This run uses the IHP SG13G2 PDK with a modified .lib file. The gates' delay, capacitance and power values were changed, so the results differ from those of the original IHP SG13G2. The other PDK files (.lef, .gds, wire RC) are unchanged.

**config.mk**
```make
export PLATFORM = ihp-sg13g2
export DESIGN_NAME = cpu_mul_iter_flat
export DESIGN_NICKNAME = d
export VERILOG_FILES = /design/src/rtl/cpu_mul_iter_if.sv /design/src/rtl/cpu_mul_iter.sv /design/src/flat_wrapper.sv
export SDC_FILE = /design/constraint.sdc
export NUM_CORES = 2
export LEC_CHECK = 0
export BUFFER_PORTS_ARGS = -buffer_cell sg13g2_buf_2
export CAP_MARGIN = 40
export CORE_ASPECT_RATIO = 0.6
export CORE_MARGIN = 25
export CORE_UTILIZATION = 35
export DETAILED_ROUTE_END_ITERATION = 7
export LIB_FILES = /design/modified/sg13g2_stdcell_typ_1p20V_25C.lib
export PLACE_DENSITY = 0.46
export SLEW_MARGIN = 30
export SYNTH_ARGS = -nofsm -noshare
export SYNTH_HDL_FRONTEND = slang
export SYNTH_SLANG_ARGS = --single-unit
export TNS_END_PERCENT = 30
```
**constraint.sdc**
```tcl
create_clock -name clk -period 7.6 [get_ports clk]
set_input_delay 0.76 -clock clk [delete_from_list [all_inputs] [get_ports clk]]
set_output_delay 0.76 -clock clk [all_outputs]
set_load 0.02 [all_outputs]
```
**src/rtl/cpu_mul_iter_if.sv**
```systemverilog
// Request/response handshake bundle for the iterative M-stage multiplier.
// The master side issues operands and consumes results; the slave side is the multiplier.
interface cpu_mul_iter_if #(
    parameter int DATA_W = 32
);
    logic              in_valid;
    logic              in_ready;
    logic [1:0]        in_mode;
    logic [DATA_W-1:0] in_src1;
    logic [DATA_W-1:0] in_src2;
    logic              abort;
    logic              out_valid;
    logic              out_ready;
    logic [DATA_W-1:0] out_result;

    modport master (
        output in_valid, in_mode, in_src1, in_src2, abort, out_ready,
        input  in_ready, out_valid, out_result
    );

    modport slave (
        input  in_valid, in_mode, in_src1, in_src2, abort, out_ready,
        output in_ready, out_valid, out_result
    );
endinterface

```
**src/rtl/cpu_mul_iter.sv**
```systemverilog
// Iterative DATA_W x DATA_W multiplier: one SLICE_W-bit slice of src1 per cycle,
// followed by a single signed-correction cycle for the high-word modes.
module cpu_mul_iter #(
    parameter int DATA_W  = 32,
    parameter int SLICE_W = 16
) (
    input  logic          clk,
    input  logic          reset_n,
    cpu_mul_iter_if.slave bus
);
    localparam int NSLICES = DATA_W / SLICE_W;
    localparam int ACC_W   = 2 * DATA_W;
    localparam int PROD_W  = DATA_W + SLICE_W;
    localparam int IDX_W   = (NSLICES > 1) ? $clog2(NSLICES) : 1;

    typedef enum logic [1:0] {
        S_IDLE,
        S_MUL,
        S_CORR,
        S_DONE
    } state_e;

    typedef enum logic [1:0] {
        MODE_MUL = 2'd0,
        MODE_XUU = 2'd1,
        MODE_XSU = 2'd2,
        MODE_XSS = 2'd3
    } mode_e;

    state_e            state_q;
    mode_e             mode_q;
    logic [DATA_W-1:0] src1_q;
    logic [DATA_W-1:0] src2_q;
    logic [ACC_W-1:0]  acc_q;
    logic [IDX_W-1:0]  idx_q;
    logic              out_valid_q;
    logic [DATA_W-1:0] out_result_q;

    logic [31:0]        shamt;
    logic [SLICE_W-1:0] slice;
    logic [PROD_W-1:0]  prod;
    logic [ACC_W-1:0]   acc_add;
    logic [DATA_W-1:0]  hi_corr;

    always_comb begin
        shamt   = 32'(idx_q) * 32'(SLICE_W);
        slice   = src1_q[shamt +: SLICE_W];
        prod    = PROD_W'(slice) * PROD_W'(src2_q);
        acc_add = ACC_W'(prod) << shamt;

        // Unsigned product corrected to signed: subtract the other operand
        // from the high word for every operand whose sign bit is set.
        hi_corr = acc_q[ACC_W-1:DATA_W];
        if ((mode_q == MODE_XSU || mode_q == MODE_XSS) && src1_q[DATA_W-1])
            hi_corr = hi_corr - src2_q;
        if (mode_q == MODE_XSS && src2_q[DATA_W-1])
            hi_corr = hi_corr - src1_q;
    end

    always_ff @(posedge clk or negedge reset_n) begin
        if (!reset_n) begin
            state_q      <= S_IDLE;
            mode_q       <= MODE_MUL;
            src1_q       <= '0;
            src2_q       <= '0;
            acc_q        <= '0;
            idx_q        <= '0;
            out_valid_q  <= 1'b0;
            out_result_q <= '0;
        end else if (bus.abort) begin
            state_q     <= S_IDLE;
            acc_q       <= '0;
            idx_q       <= '0;
            out_valid_q <= 1'b0;
        end else begin
            case (state_q)
                S_IDLE: begin
                    if (bus.in_valid) begin
                        src1_q  <= bus.in_src1;
                        src2_q  <= bus.in_src2;
                        mode_q  <= mode_e'(bus.in_mode);
                        acc_q   <= '0;
                        idx_q   <= '0;
                        state_q <= S_MUL;
                    end
                end
                S_MUL: begin
                    acc_q <= acc_q + acc_add;
                    idx_q <= idx_q + IDX_W'(1);
                    if (idx_q == IDX_W'(NSLICES - 1))
                        state_q <= S_CORR;
                end
                S_CORR: begin
                    acc_q        <= {hi_corr, acc_q[DATA_W-1:0]};
                    out_result_q <= (mode_q == MODE_MUL) ? acc_q[DATA_W-1:0] : hi_corr;
                    out_valid_q  <= 1'b1;
                    state_q      <= S_DONE;
                end
                S_DONE: begin
                    if (bus.out_ready) begin
                        out_valid_q <= 1'b0;
                        state_q     <= S_IDLE;
                    end
                end
                default: state_q <= S_IDLE;
            endcase
        end
    end

    assign bus.in_ready   = (state_q == S_IDLE);
    assign bus.out_valid  = out_valid_q;
    assign bus.out_result = out_result_q;
endmodule
```
**src/flat_wrapper.sv**
```systemverilog
// flat-port wrapper written by rule: the top's interface ports become plain ports
module cpu_mul_iter_flat 
#(
    parameter int DATA_W  = 32,
    parameter int SLICE_W = 16
)
  (clk, reset_n, bus_in_valid, bus_in_mode, bus_in_src1, bus_in_src2, bus_abort, bus_out_ready, bus_in_ready, bus_out_valid, bus_out_result);
  cpu_mul_iter_if #(.DATA_W(DATA_W)) bus_i ();
  input  logic clk;
  input  logic reset_n;
  input wire logic [$bits(bus_i.in_valid)-1:0] bus_in_valid;
  input wire logic [$bits(bus_i.in_mode)-1:0] bus_in_mode;
  input wire logic [$bits(bus_i.in_src1)-1:0] bus_in_src1;
  input wire logic [$bits(bus_i.in_src2)-1:0] bus_in_src2;
  input wire logic [$bits(bus_i.abort)-1:0] bus_abort;
  input wire logic [$bits(bus_i.out_ready)-1:0] bus_out_ready;
  output wire logic [$bits(bus_i.in_ready)-1:0] bus_in_ready;
  output wire logic [$bits(bus_i.out_valid)-1:0] bus_out_valid;
  output wire logic [$bits(bus_i.out_result)-1:0] bus_out_result;
  assign bus_i.in_valid = bus_in_valid;
  assign bus_i.in_mode = bus_in_mode;
  assign bus_i.in_src1 = bus_in_src1;
  assign bus_i.in_src2 = bus_in_src2;
  assign bus_i.abort = bus_abort;
  assign bus_i.out_ready = bus_out_ready;
  assign bus_in_ready = bus_i.in_ready;
  assign bus_out_valid = bus_i.out_valid;
  assign bus_out_result = bus_i.out_result;
  cpu_mul_iter #(.DATA_W(DATA_W), .SLICE_W(SLICE_W)) u_core (.clk(clk), .reset_n(reset_n), .bus(bus_i));
endmodule
```
**ihp-sg13g2_excerpts/config.mk**
```make
# Excerpt of ihp-sg13g2/config.mk
# A value set with ?= is a default, which the design's own settings replace.
export DONT_USE_CELLS += \
sg13g2_lgcp_1 \
sg13g2_sighold \
sg13g2_slgcp_1 \
sg13g2_dfrbp_2
export MIN_ROUTING_LAYER    ?= Metal2
export MAX_ROUTING_LAYER    ?= Metal5
```
**ihp-sg13g2_excerpts/tech.lef**
```lef
# Excerpt of ihp-sg13g2/lef/sg13g2_tech.lef
LAYER Metal2
  TYPE ROUTING ;
  DIRECTION VERTICAL ;
  PITCH 0.48 ;
  WIDTH 0.20 ;
END Metal2
LAYER Metal3
  TYPE ROUTING ;
  DIRECTION HORIZONTAL ;
  PITCH 0.42 ;
  WIDTH 0.20 ;
END Metal3
LAYER Metal4
  TYPE ROUTING ;
  DIRECTION VERTICAL ;
  PITCH 0.48 ;
  WIDTH 0.20 ;
END Metal4
LAYER Metal5
  TYPE ROUTING ;
  DIRECTION HORIZONTAL ;
  PITCH 0.42 ;
  WIDTH 0.20 ;
END Metal5
# Excerpt of ihp-sg13g2/lef/sg13g2_stdcell.lef
SITE CoreSite
  CLASS CORE ;
  SIZE 0.48 BY 3.78 ;
END CoreSite
```
**ihp-sg13g2_excerpts/setRC.tcl**
```tcl
# Excerpt of ihp-sg13g2/setRC.tcl
# Resistance in kohm and capacitance in pF, per um of wire. Final timing uses extracted values instead.
set_layer_rc -layer Metal2 -resistance 2.53519E-03 -capacitance 1.69121E-04
set_layer_rc -layer Metal3 -resistance 1.54329E-03 -capacitance 1.82832E-04
set_layer_rc -layer Metal4 -resistance 6.31424E-04 -capacitance 1.66454E-04
set_layer_rc -layer Metal5 -resistance 6.84051E-04 -capacitance 8.57431E-05
set_wire_rc -signal -resistance 2.07259E-03 -capacitance 1.73072E-04
set_wire_rc -clock -resistance 2.48603E-03 -capacitance 1.44812E-04
```
**ihp-sg13g2_excerpts/modified/cells.lib**
```liberty
/* modified .lib (not the original values) */
/* Excerpt of the modified library that the flow read. It holds, for a selection of cell families,
   the type with the most instances after synthesis. It also covers part of the worst setup path
   after synthesis. Some of that path's arcs have their delay table, with only the index points near
   the path's slews and loads. Where several tables fit an arc's edges, the slowest sets its delay;
   tables that set no delay on this path are left out. Further tables are examples, with their first
   few index points only. Other cells, attributes and tables are omitted. */
/* /design/modified/sg13g2_stdcell_typ_1p20V_25C.lib (modified) */
library (sg13g2_stdcell_typ_1p20V_25C) {
  delay_model : table_lookup;
  capacitive_load_unit (1,pf);
  leakage_power_unit : "1pW";
  time_unit : "1ns";
  voltage_unit : "1V";
  input_threshold_pct_fall : 50;
  input_threshold_pct_rise : 50;
  nom_voltage : 1.2;
  output_threshold_pct_fall : 50;
  output_threshold_pct_rise : 50;
  slew_lower_threshold_pct_fall : 20;
  slew_lower_threshold_pct_rise : 20;
  slew_upper_threshold_pct_fall : 80;
  slew_upper_threshold_pct_rise : 80;
  power_lut_template (POWER_7x7ds1) {
    variable_1 : input_transition_time;
    variable_2 : total_output_net_capacitance;
  }
  lu_table_template (TIMING_DELAY_7x7ds1) {
    variable_1 : input_net_transition;
    variable_2 : total_output_net_capacitance;
  }
  power_lut_template (passive_POWER_7x1ds1) {
    variable_1 : input_transition_time;
  }
  cell (sg13g2_a21oi_1) {
    area : 9.072;
    cell_leakage_power : 147.675;
    pin (Y) {
      direction : "output";
      function : "!((A1*A2)+B1)";
      timing () {
        related_pin : "A2";
        timing_sense : negative_unate;
        timing_type : combinational;
        cell_rise (TIMING_DELAY_7x7ds1) {
          index_1 ("0.0186, 0.0966, 0.174");
          index_2 ("0.001, 0.0234");
          values ( \
            "0.0565939, 0.192045", \
            "0.0856182, 0.226226", \
            "0.10314, 0.2549" \
          );
        }
      }
    }
    pin (A1) {
      direction : "input";
      capacitance : 0.00286322;
    }
    pin (A2) {
      direction : "input";
      capacitance : 0.00289702;
    }
    pin (B1) {
      direction : "input";
      capacitance : 0.00273438;
    }
  }
  cell (sg13g2_and2_1) {
    area : 9.072;
    cell_leakage_power : 134.858;
    pin (X) {
      direction : "output";
      function : "(A*B)";
      timing () {
        related_pin : "A";
        timing_sense : positive_unate;
        timing_type : combinational;
        cell_rise (TIMING_DELAY_7x7ds1) {
          index_1 ("0.0186, 0.0966");
          index_2 ("0.001, 0.0234, 0.039");
          values ( \
            "0.0636456, 0.129679, 0.171634", \
            "0.0945477, 0.161515, 0.203397" \
          );
        }
      }
    }
    pin (A) {
      direction : "input";
      capacitance : 0.00205947;
    }
    pin (B) {
      direction : "input";
      capacitance : 0.00205426;
    }
  }
  cell (sg13g2_buf_1) {
    area : 7.2576;
    cell_leakage_power : 164.372;
    pin (X) {
      direction : "output";
      function : "A";
    }
    pin (A) {
      direction : "input";
      capacitance : 0.00199178;
    }
  }
  cell (sg13g2_buf_8) {
    area : 23.5872;
    pin (X) {
      direction : "output";
      function : "A";
      timing () {
        related_pin : "A";
        timing_sense : positive_unate;
        timing_type : combinational;
        cell_fall (TIMING_DELAY_7x7ds1) {
          index_1 ("0.0186, 0.0966");
          index_2 ("0.001, 0.1872");
          values ( \
            "0.0687145, 0.140157", \
            "0.109216, 0.181977" \
          );
        }
      }
    }
    pin (A) {
      direction : "input";
      capacitance : 0.00753789;
    }
  }
  cell (sg13g2_dfrbpq_1) {
    area : 48.9888;
    cell_leakage_power : 832.141;
    pin (Q) {
      direction : "output";
      function : "IQ";
      timing () {
        related_pin : "CLK";
        timing_sense : non_unate;
        timing_type : rising_edge;
        cell_rise (TIMING_DELAY_7x7ds1) {
          index_1 ("0.0186, 0.0966, 0.174");
          index_2 ("0.001, 0.0234");
          values ( \
            "0.143807, 0.203832", \
            "0.178372, 0.238926", \
            "0.201988, 0.26243" \
          );
        }
      }
    }
    pin (CLK) {
      direction : "input";
      capacitance : 0.00213265;
      internal_power () {
        rise_power (passive_POWER_7x1ds1) {
          index_1 ("0.0186, 0.0966, 0.174");
          values ( \
            "0.0086165, 0.00831519, 0.00833578" \
          );
        }
      }
    }
    pin (D) {
      direction : "input";
      capacitance : 0.00109311;
    }
    pin (RESET_B) {
      direction : "input";
      capacitance : 0.00391673;
    }
    ff (IQ,IQN) {
      clear : "RESET_B'";
      clocked_on : "CLK";
      next_state : "D";
    }
  }
  cell (sg13g2_inv_1) {
    area : 5.4432;
    cell_leakage_power : 76.2339;
    pin (Y) {
      direction : "output";
      function : "!(A)";
      timing () {
        related_pin : "A";
        timing_sense : negative_unate;
        timing_type : combinational;
        cell_rise (TIMING_DELAY_7x7ds1) {
          index_1 ("0.0186, 0.0966");
          index_2 ("0.001, 0.0234, 0.039");
          values ( \
            "0.0205647, 0.0848969, 0.128137", \
            "0.0398334, 0.127379, 0.172342" \
          );
        }
      }
    }
    pin (A) {
      direction : "input";
      capacitance : 0.00283878;
    }
  }
  cell (sg13g2_mux2_1) {
    area : 18.144;
    cell_leakage_power : 243.876;
    pin (X) {
      direction : "output";
      function : "(!S*A0)+(S*A1)";
      timing () {
        related_pin : "S";
        timing_sense : negative_unate;
        timing_type : combinational;
        when : "(A0 * !A1)";
        cell_fall (TIMING_DELAY_7x7ds1) {
          index_1 ("0.0186, 0.0966, 0.174");
          index_2 ("0.001, 0.0234, 0.039");
          values ( \
            "0.0817781, 0.120764, 0.142078", \
            "0.101475, 0.140418, 0.161805", \
            "0.114027, 0.1529, 0.174375" \
          );
        }
      }
    }
    pin (A0) {
      direction : "input";
      capacitance : 0.00294738;
    }
    pin (A1) {
      direction : "input";
      capacitance : 0.00305769;
    }
    pin (S) {
      direction : "input";
      capacitance : 0.00535333;
    }
  }
  cell (sg13g2_nand2_1) {
    area : 7.2576;
    cell_leakage_power : 93.4324;
    pin (Y) {
      direction : "output";
      function : "!(A*B)";
    }
    pin (A) {
      direction : "input";
      capacitance : 0.00297251;
    }
    pin (B) {
      direction : "input";
      capacitance : 0.00306746;
    }
  }
  cell (sg13g2_nand4_1) {
    area : 10.8864;
    pin (Y) {
      direction : "output";
      function : "!(A*B*C*D)";
      timing () {
        related_pin : "C";
        timing_sense : negative_unate;
        timing_type : combinational;
        cell_fall (TIMING_DELAY_7x7ds1) {
          index_1 ("0.0186, 0.0966");
          index_2 ("0.001, 0.0234");
          values ( \
            "0.0720626, 0.233974", \
            "0.0954044, 0.261263" \
          );
        }
      }
    }
    pin (A) {
      direction : "input";
      capacitance : 0.00295716;
    }
    pin (B) {
      direction : "input";
      capacitance : 0.00310065;
    }
    pin (C) {
      direction : "input";
      capacitance : 0.00311994;
    }
    pin (D) {
      direction : "input";
      capacitance : 0.00308932;
    }
  }
  cell (sg13g2_nor2_1) {
    area : 7.2576;
    cell_leakage_power : 130.19;
    pin (Y) {
      direction : "output";
      function : "!(A+B)";
      timing () {
        related_pin : "A";
        timing_sense : negative_unate;
        timing_type : combinational;
        cell_rise (TIMING_DELAY_7x7ds1) {
          index_1 ("0.0186, 0.0966");
          index_2 ("0.001, 0.0234, 0.039");
          values ( \
            "0.0302025, 0.1245, 0.189141", \
            "0.0472396, 0.146909, 0.211767" \
          );
        }
      }
    }
    pin (A) {
      direction : "input";
      capacitance : 0.00282783;
    }
    pin (B) {
      direction : "input";
      capacitance : 0.00271473;
    }
  }
  cell (sg13g2_o21ai_1) {
    area : 9.072;
    cell_leakage_power : 159.566;
    pin (Y) {
      direction : "output";
      function : "!((A1+A2)*B1)";
      timing () {
        related_pin : "A1";
        timing_sense : negative_unate;
        timing_type : combinational;
        cell_rise (TIMING_DELAY_7x7ds1) {
          index_1 ("0.0186, 0.0966, 0.174");
          index_2 ("0.001, 0.0234");
          values ( \
            "0.043447, 0.145358", \
            "0.0619764, 0.166421", \
            "0.0740246, 0.184447" \
          );
        }
      }
      internal_power () {
        related_pin : "B1";
        rise_power (POWER_7x7ds1) {
          index_1 ("0.0186, 0.0966");
          index_2 ("0.001, 0.0234, 0.039");
          values ( \
            "0.0012946, 0.00168719, 0.00168136", \
            "0.00117737, 0.00150676, 0.00153655" \
          );
        }
      }
    }
    pin (A1) {
      direction : "input";
      capacitance : 0.00350641;
    }
    pin (A2) {
      direction : "input";
      capacitance : 0.00347422;
    }
    pin (B1) {
      direction : "input";
      capacitance : 0.00333802;
    }
  }
  cell (sg13g2_or2_1) {
    area : 9.072;
    cell_leakage_power : 237.833;
    pin (X) {
      direction : "output";
      function : "(A+B)";
    }
    pin (A) {
      direction : "input";
      capacitance : 0.00190094;
    }
    pin (B) {
      direction : "input";
      capacitance : 0.00176878;
    }
  }
  cell (sg13g2_or3_1) {
    area : 12.7008;
    pin (X) {
      direction : "output";
      function : "(A+B+C)";
      timing () {
        related_pin : "B";
        timing_sense : positive_unate;
        timing_type : combinational;
        cell_rise (TIMING_DELAY_7x7ds1) {
          index_1 ("0.0966, 0.174");
          index_2 ("0.001, 0.0234");
          values ( \
            "0.0685746, 0.114363", \
            "0.0860377, 0.132697" \
          );
        }
      }
    }
    pin (A) {
      direction : "input";
      capacitance : 0.00199756;
    }
    pin (B) {
      direction : "input";
      capacitance : 0.00194628;
    }
    pin (C) {
      direction : "input";
      capacitance : 0.00185037;
    }
  }
  cell (sg13g2_xnor2_1) {
    area : 14.5152;
    cell_leakage_power : 331.104;
    pin (Y) {
      direction : "output";
      function : "!(A^B)";
      timing () {
        related_pin : "B";
        timing_sense : positive_unate;
        timing_type : combinational;
        when : "A";
        cell_fall (TIMING_DELAY_7x7ds1) {
          index_1 ("0.0186, 0.0966");
          index_2 ("0.001, 0.0234");
          values ( \
            "0.0784145, 0.177877", \
            "0.113314, 0.215407" \
          );
        }
      }
      internal_power () {
        related_pin : "B";
        rise_power (POWER_7x7ds1) {
          index_1 ("0.0186, 0.0966, 0.174");
          index_2 ("0.001, 0.0234");
          values ( \
            "0.00596599, 0.0059412", \
            "0.0057131, 0.00583134", \
            "0.00571729, 0.0058418" \
          );
        }
      }
    }
    pin (A) {
      direction : "input";
      capacitance : 0.00584666;
    }
    pin (B) {
      direction : "input";
      capacitance : 0.00529184;
    }
  }
}
```
The following results are with the modified .lib, not the original.
* Use of the excerpt's cells after synthesis *
instances and area
  cell              count  total area (µm²)
  nand2_1           818    5936.7
  xnor2_1           729    10581.6
  o21ai_1           656    5951.2
  nor2_1            533    3868.3
  buf_1             486    3527.2
  a21oi_1           380    3447.4
  and2_1            238    2159.1
  inv_1             183    996.1
  mux2_1            176    3193.3
  dfrbpq_1          166    8132.1
  or2_1             126    1143.1
  nand4_1           124    1349.9
  or3_1             92     1168.5
  buf_8             58     1368.1
  other types (26)  1582   18786.6
  all cells         6347   71609.2

* Slew, load and delay along the worst setup path after synthesis *
No wires, ideal clock.

start of the path
  path type = register -> register
  launch clock arrival = 0.0000 ns

arc by arc
  cell            arc       edge in and out  slew at the input (ns)  fanout  output load (pF)  arc delay (ns)  output arrival (ns)
  dfrbpq_1        CLK -> Q  rise -> rise     0.0000                  1       0.0077            0.1534          0.1534
  buf_8           A -> X    rise -> rise     0.0393                  2       0.0305            0.0845          0.2379
  buf_16          A -> X    rise -> rise     0.0322                  10      0.0394            0.0764          0.3143
  mux2_1          S -> X    rise -> fall     0.0266                  1       0.0074            0.0949          0.4093
  buf_8           A -> X    fall -> fall     0.0284                  5       0.0186            0.0806          0.4898
  buf_8           A -> X    fall -> fall     0.0250                  10      0.0322            0.0840          0.5739
  a221oi_1        A2 -> Y   fall -> rise     0.0302                  2       0.0056            0.1689          0.7428
  or3_1           B -> X    rise -> rise     0.1434                  1       0.0023            0.0819          0.8246
  buf_2           A -> X    rise -> rise     0.0175                  4       0.0120            0.0789          0.9036
  nand4_1         C -> Y    rise -> fall     0.0396                  1       0.0026            0.0902          0.9938
  a21o_1          A2 -> X   fall -> fall     0.0668                  1       0.0074            0.1426          1.1363
  buf_8           A -> X    fall -> fall     0.0418                  8       0.0244            0.0898          1.2261
  (+45 left out)  -         -                -                       -       -                 -               -
  a21oi_2         A2 -> Y   rise -> fall     0.0233                  1       0.0034            0.0490          5.6024
  o21ai_1         A1 -> Y   fall -> rise     0.0379                  3       0.0087            0.0832          5.6856
  a21oi_1         A1 -> Y   rise -> fall     0.0794                  1       0.0034            0.0757          5.7613
  o21ai_1         A1 -> Y   fall -> rise     0.0524                  3       0.0087            0.0868          5.8481
  a21oi_1         A1 -> Y   rise -> fall     0.0808                  1       0.0034            0.0763          5.9244
  o21ai_1         A1 -> Y   fall -> rise     0.0527                  3       0.0087            0.0869          6.0113
  a21oi_1         A1 -> Y   rise -> fall     0.0808                  1       0.0034            0.0763          6.0876
  o21ai_1         A1 -> Y   fall -> rise     0.0527                  1       0.0059            0.0740          6.1615
  nand2b_2        B -> Y    rise -> fall     0.0638                  2       0.0105            0.0576          6.2191
  xnor2_1         B -> Y    fall -> fall     0.0468                  1       0.0028            0.0993          6.3185
  a21oi_1         A2 -> Y   fall -> rise     0.0441                  1       0.0037            0.0824          6.4009
  o21ai_1         A2 -> Y   rise -> fall     0.0647                  1       0.0011            0.0348          6.4357

end of the path
  arrival = 6.4357 ns
  required time = 7.4917 ns
  slack = 1.0560 ns

The following results are with the modified .lib, not the original.
==> results_dict.tcl <==
set metrics [dict create \
    drive_above_1_share_pct 8.260 \
    holdCritPathClass "reg2reg" \
    detail_route.first_pass.iterations 5 \
    viasPerCell 6.270 \
    areaGrowthSynthToFinish_pct 11.38 \
    fin_setup_tns_ns 0 \
    violations "max-fanout violations" \
    detail-route-antenna-nets 0 \
    antenna_found_initial 0 \
    cp-end-kind "flop" \
    syn_nets 6418 \
    dp_slack_ns -0.02118 \
    setup_viol 0 \
    worstPathArrival_ns 7.70 \
    r2r-start "u_core.idx_q" \
    first_global_vias 44510 \
    drv_cap 0 \
    path_class "reg2reg" \
    drt-total-wl_um 224400 \
    drv_fanout 1 \
    final.setup.worst_slack_ns 0.1170 \
    crit_required_ns 7.82 \
    clk_latency_ns 0.33 \
    synthMuxAreaShare_pct 4.459 \
    hold_violations 0 \
    dieHeight_um 400.4 \
    wire_per_inst_um 31.52 \
    avgSynthCellArea_um2 11.28 \
    worstMarginPinSlew_ns 0.6439 \
    hold_start "u_core.bus.out_result[12]" \
    synth_cells 6347 \
    final_cell_mix "1,100 x buf_1, 810 x nand2_1, 729 x xnor2_1, 656 x o21ai_1, 533 x nor2_1" \
    seq_area_frac_synth_pct 11.36 \
    slew_headroom_pct 74.32 \
    fmax_mhz 133.6 \
    cts_tree "done" \
    critPathLaunchType "flop" \
    fin_area_um2 79770 \
    start_util_pct 35.31 \
    grt.total_usage_pct 10.99 \
    fillers 13580 \
    clk_pin_slew_ns 0.03 \
    grt_pass1_wl_um 322900 \
    min_to "u_core.bus.out_result[12]" \
    synthSimpleGateAreaFrac_pct 29.75 \
    io_pins 105 \
    grt.overflow.total 0 \
    cp_max_fo 8 \
    synth-seq-cells 166 \
    slew_violations 0 \
    fin_util_pct 39.33 \
    cts_buffers 49 \
    synth_top_cell_by_area "xnor2_1" \
    min_period_ns 7.483 \
    synth-compound-area-share_pct 22.58 \
    htree_levels 5 \
    synth_top_area_share_pct 14.78 \
    drt_iter0_markers 2396 \
    synthDistinctLibCells 40 \
    grt_setup_unrepaired "true" \
    drc 0 \
    grt_max_degree 17 \
    root_buffer "buf_16" \
    dieArea_um2 253800 \
    taps 0 \
    synth-xor-area-share_pct 19.05 \
    synth_comb_area_leader "simple AND/OR/NAND/NOR gates" \
    cts_sinks 166 \
    worstReg2RegEnd "u_core.acc_q[62]" \
    synth_area_leaders "xnor2_1 15%, dfrbpq_1 11%, o21ai_1 8.3%" \
    num_rows 92 \
    reg2reg_setup_slack_ns 0.12 \
    placed_area_um2 75630 \
    fin_nets 7186 \
    dpl.hpwl_um 192200 \
    crit_top_cell "o21ai_1" \
    worstHoldPathCells 1 \
    layout_commonest_cell "buf_1" \
    clk_path_buf_depth 3 \
    synth_area_um2 71620 \
    slowest_stage "a221oi_1" \
    yosysWarnings 1 \
    place_congestion 0.5430 \
    antenna_cells 0 \
    port_buffers 104 \
    status "complete, but fails checks" \
    synthFlopType "dfrbpq_1" \
    skew_ns 0.01278 \
    via_count 44640 \
    core_area_um2 202800 \
    rr_worst_depth 65 \
    max_stage_delay_ns 0.25 \
    fin_crit_sh_pct 98.46 \
    fp.dieW_um 634.0 \
]
[final cells by class]
type	count	area (um^2)	share of cell area (%)
Multi-Input combinational cell	5181	54610	68.46
Clock buffer	55	2277	2.855
Sequential cell	166	8145	10.21
Inverter	187	1025	1.285
Timing Repair Buffer	1530	13710	17.18
[critical path: cells and delay by family (launching register included)]
family | cells | cell delay, ns
AO/OA/AOI/OAI | 34 | 3.67
multiplexers | 2 | 0.18
buffers and inverters | 12 | 1.47
XOR/XNOR | 6 | 0.99
AND/OR/NAND/NOR | 11 | 0.89
flip-flops | 1 | 0.20
[how the worst max path moves through the flow]
stage	slack (ns)	start	end
CTS	0.06	u_core.idx_q	u_core.acc_q[62]
floorplan	1.06	u_core.idx_q	u_core.acc_q[62]
global placement	0.08	u_core.idx_q	u_core.acc_q[62]
detailed placement	-0.02	u_core.idx_q	u_core.acc_q[62]
finish	0.12	u_core.idx_q	u_core.acc_q[62]
global route	-0.43	u_core.idx_q	u_core.acc_q[62]
[flip-flops by register name, summed over array words and instances (netlist names)]
register	count
u_core.acc_q	64
u_core.bus.out_result	32
u_core.bus.out_valid	1
u_core.idx_q	1
u_core.mode_q	2
u_core.src1_q	32
u_core.src2_q	32
u_core.state_q	2
[cells in the mapped netlist (all sizes together) (51+ instances only)]
| cell | count |
|---|---|
| mux2 | 176 |
| inv | 187 |
| buf | 813 |
| nand3 | 145 |
| o21ai | 656 |
| nor2b | 86 |
| and3 | 51 |
| xor2 | 211 |
| nand2b | 120 |
| or3 | 92 |
| nor3 | 78 |
| a22oi | 184 |
| dfrbpq | 166 |
| a21oi | 394 |
| nor2 | 537 |
| and2 | 238 |
| nand4 | 124 |
| nand2 | 822 |
| xnor2 | 729 |
| or2 | 126 |
| a21o | 153 |
| a221oi | 181 |
[layer usage]
layer   up-vias  track usage [%]  wire length, um  part of all wire (%)
Metal1    22910                -                -                     -
Metal2    20610            20.30            91910                    41
Metal3     1026            22.90           124400                    55
Metal4       88           0.1805             6345                   2.8
Metal5        -           0.1523             1690                  0.75
[cells by family (layout without fill, tap and decap cells)]
logic type / after synthesis / in the layout
flip-flops: 166 / 166
AND/OR/NAND/NOR: 2497 / 2497
XOR/XNOR: 940 / 940
AO/OA/AOI/OAI: 1568 / 1568
buffers and inverters: 1000 / 1772
multiplexers: 176 / 176
[what timing repair did]
item | in CTS | in global routing
pin swaps | 1 | 174
setup endpoints to repair | 1 | 15
resized for setup | 0 | 199
setup buffers | 1 | 106
hold buffers | 0 | 0
[stage by stage]
step | hold slack (ns) | instances
after global placement | 0.2436 | 6957
after CTS | 0.2501 | 7013
final | 0.2467 | 7119
after floorplan | 0.2396 | 6347
after detailed placement | 0.2441 | 6957
after global routing | 0.2543 | 7119
Power is not shown: default switching activity piles up to over one toggle a cycle in this logic, so the estimate is an artifact.
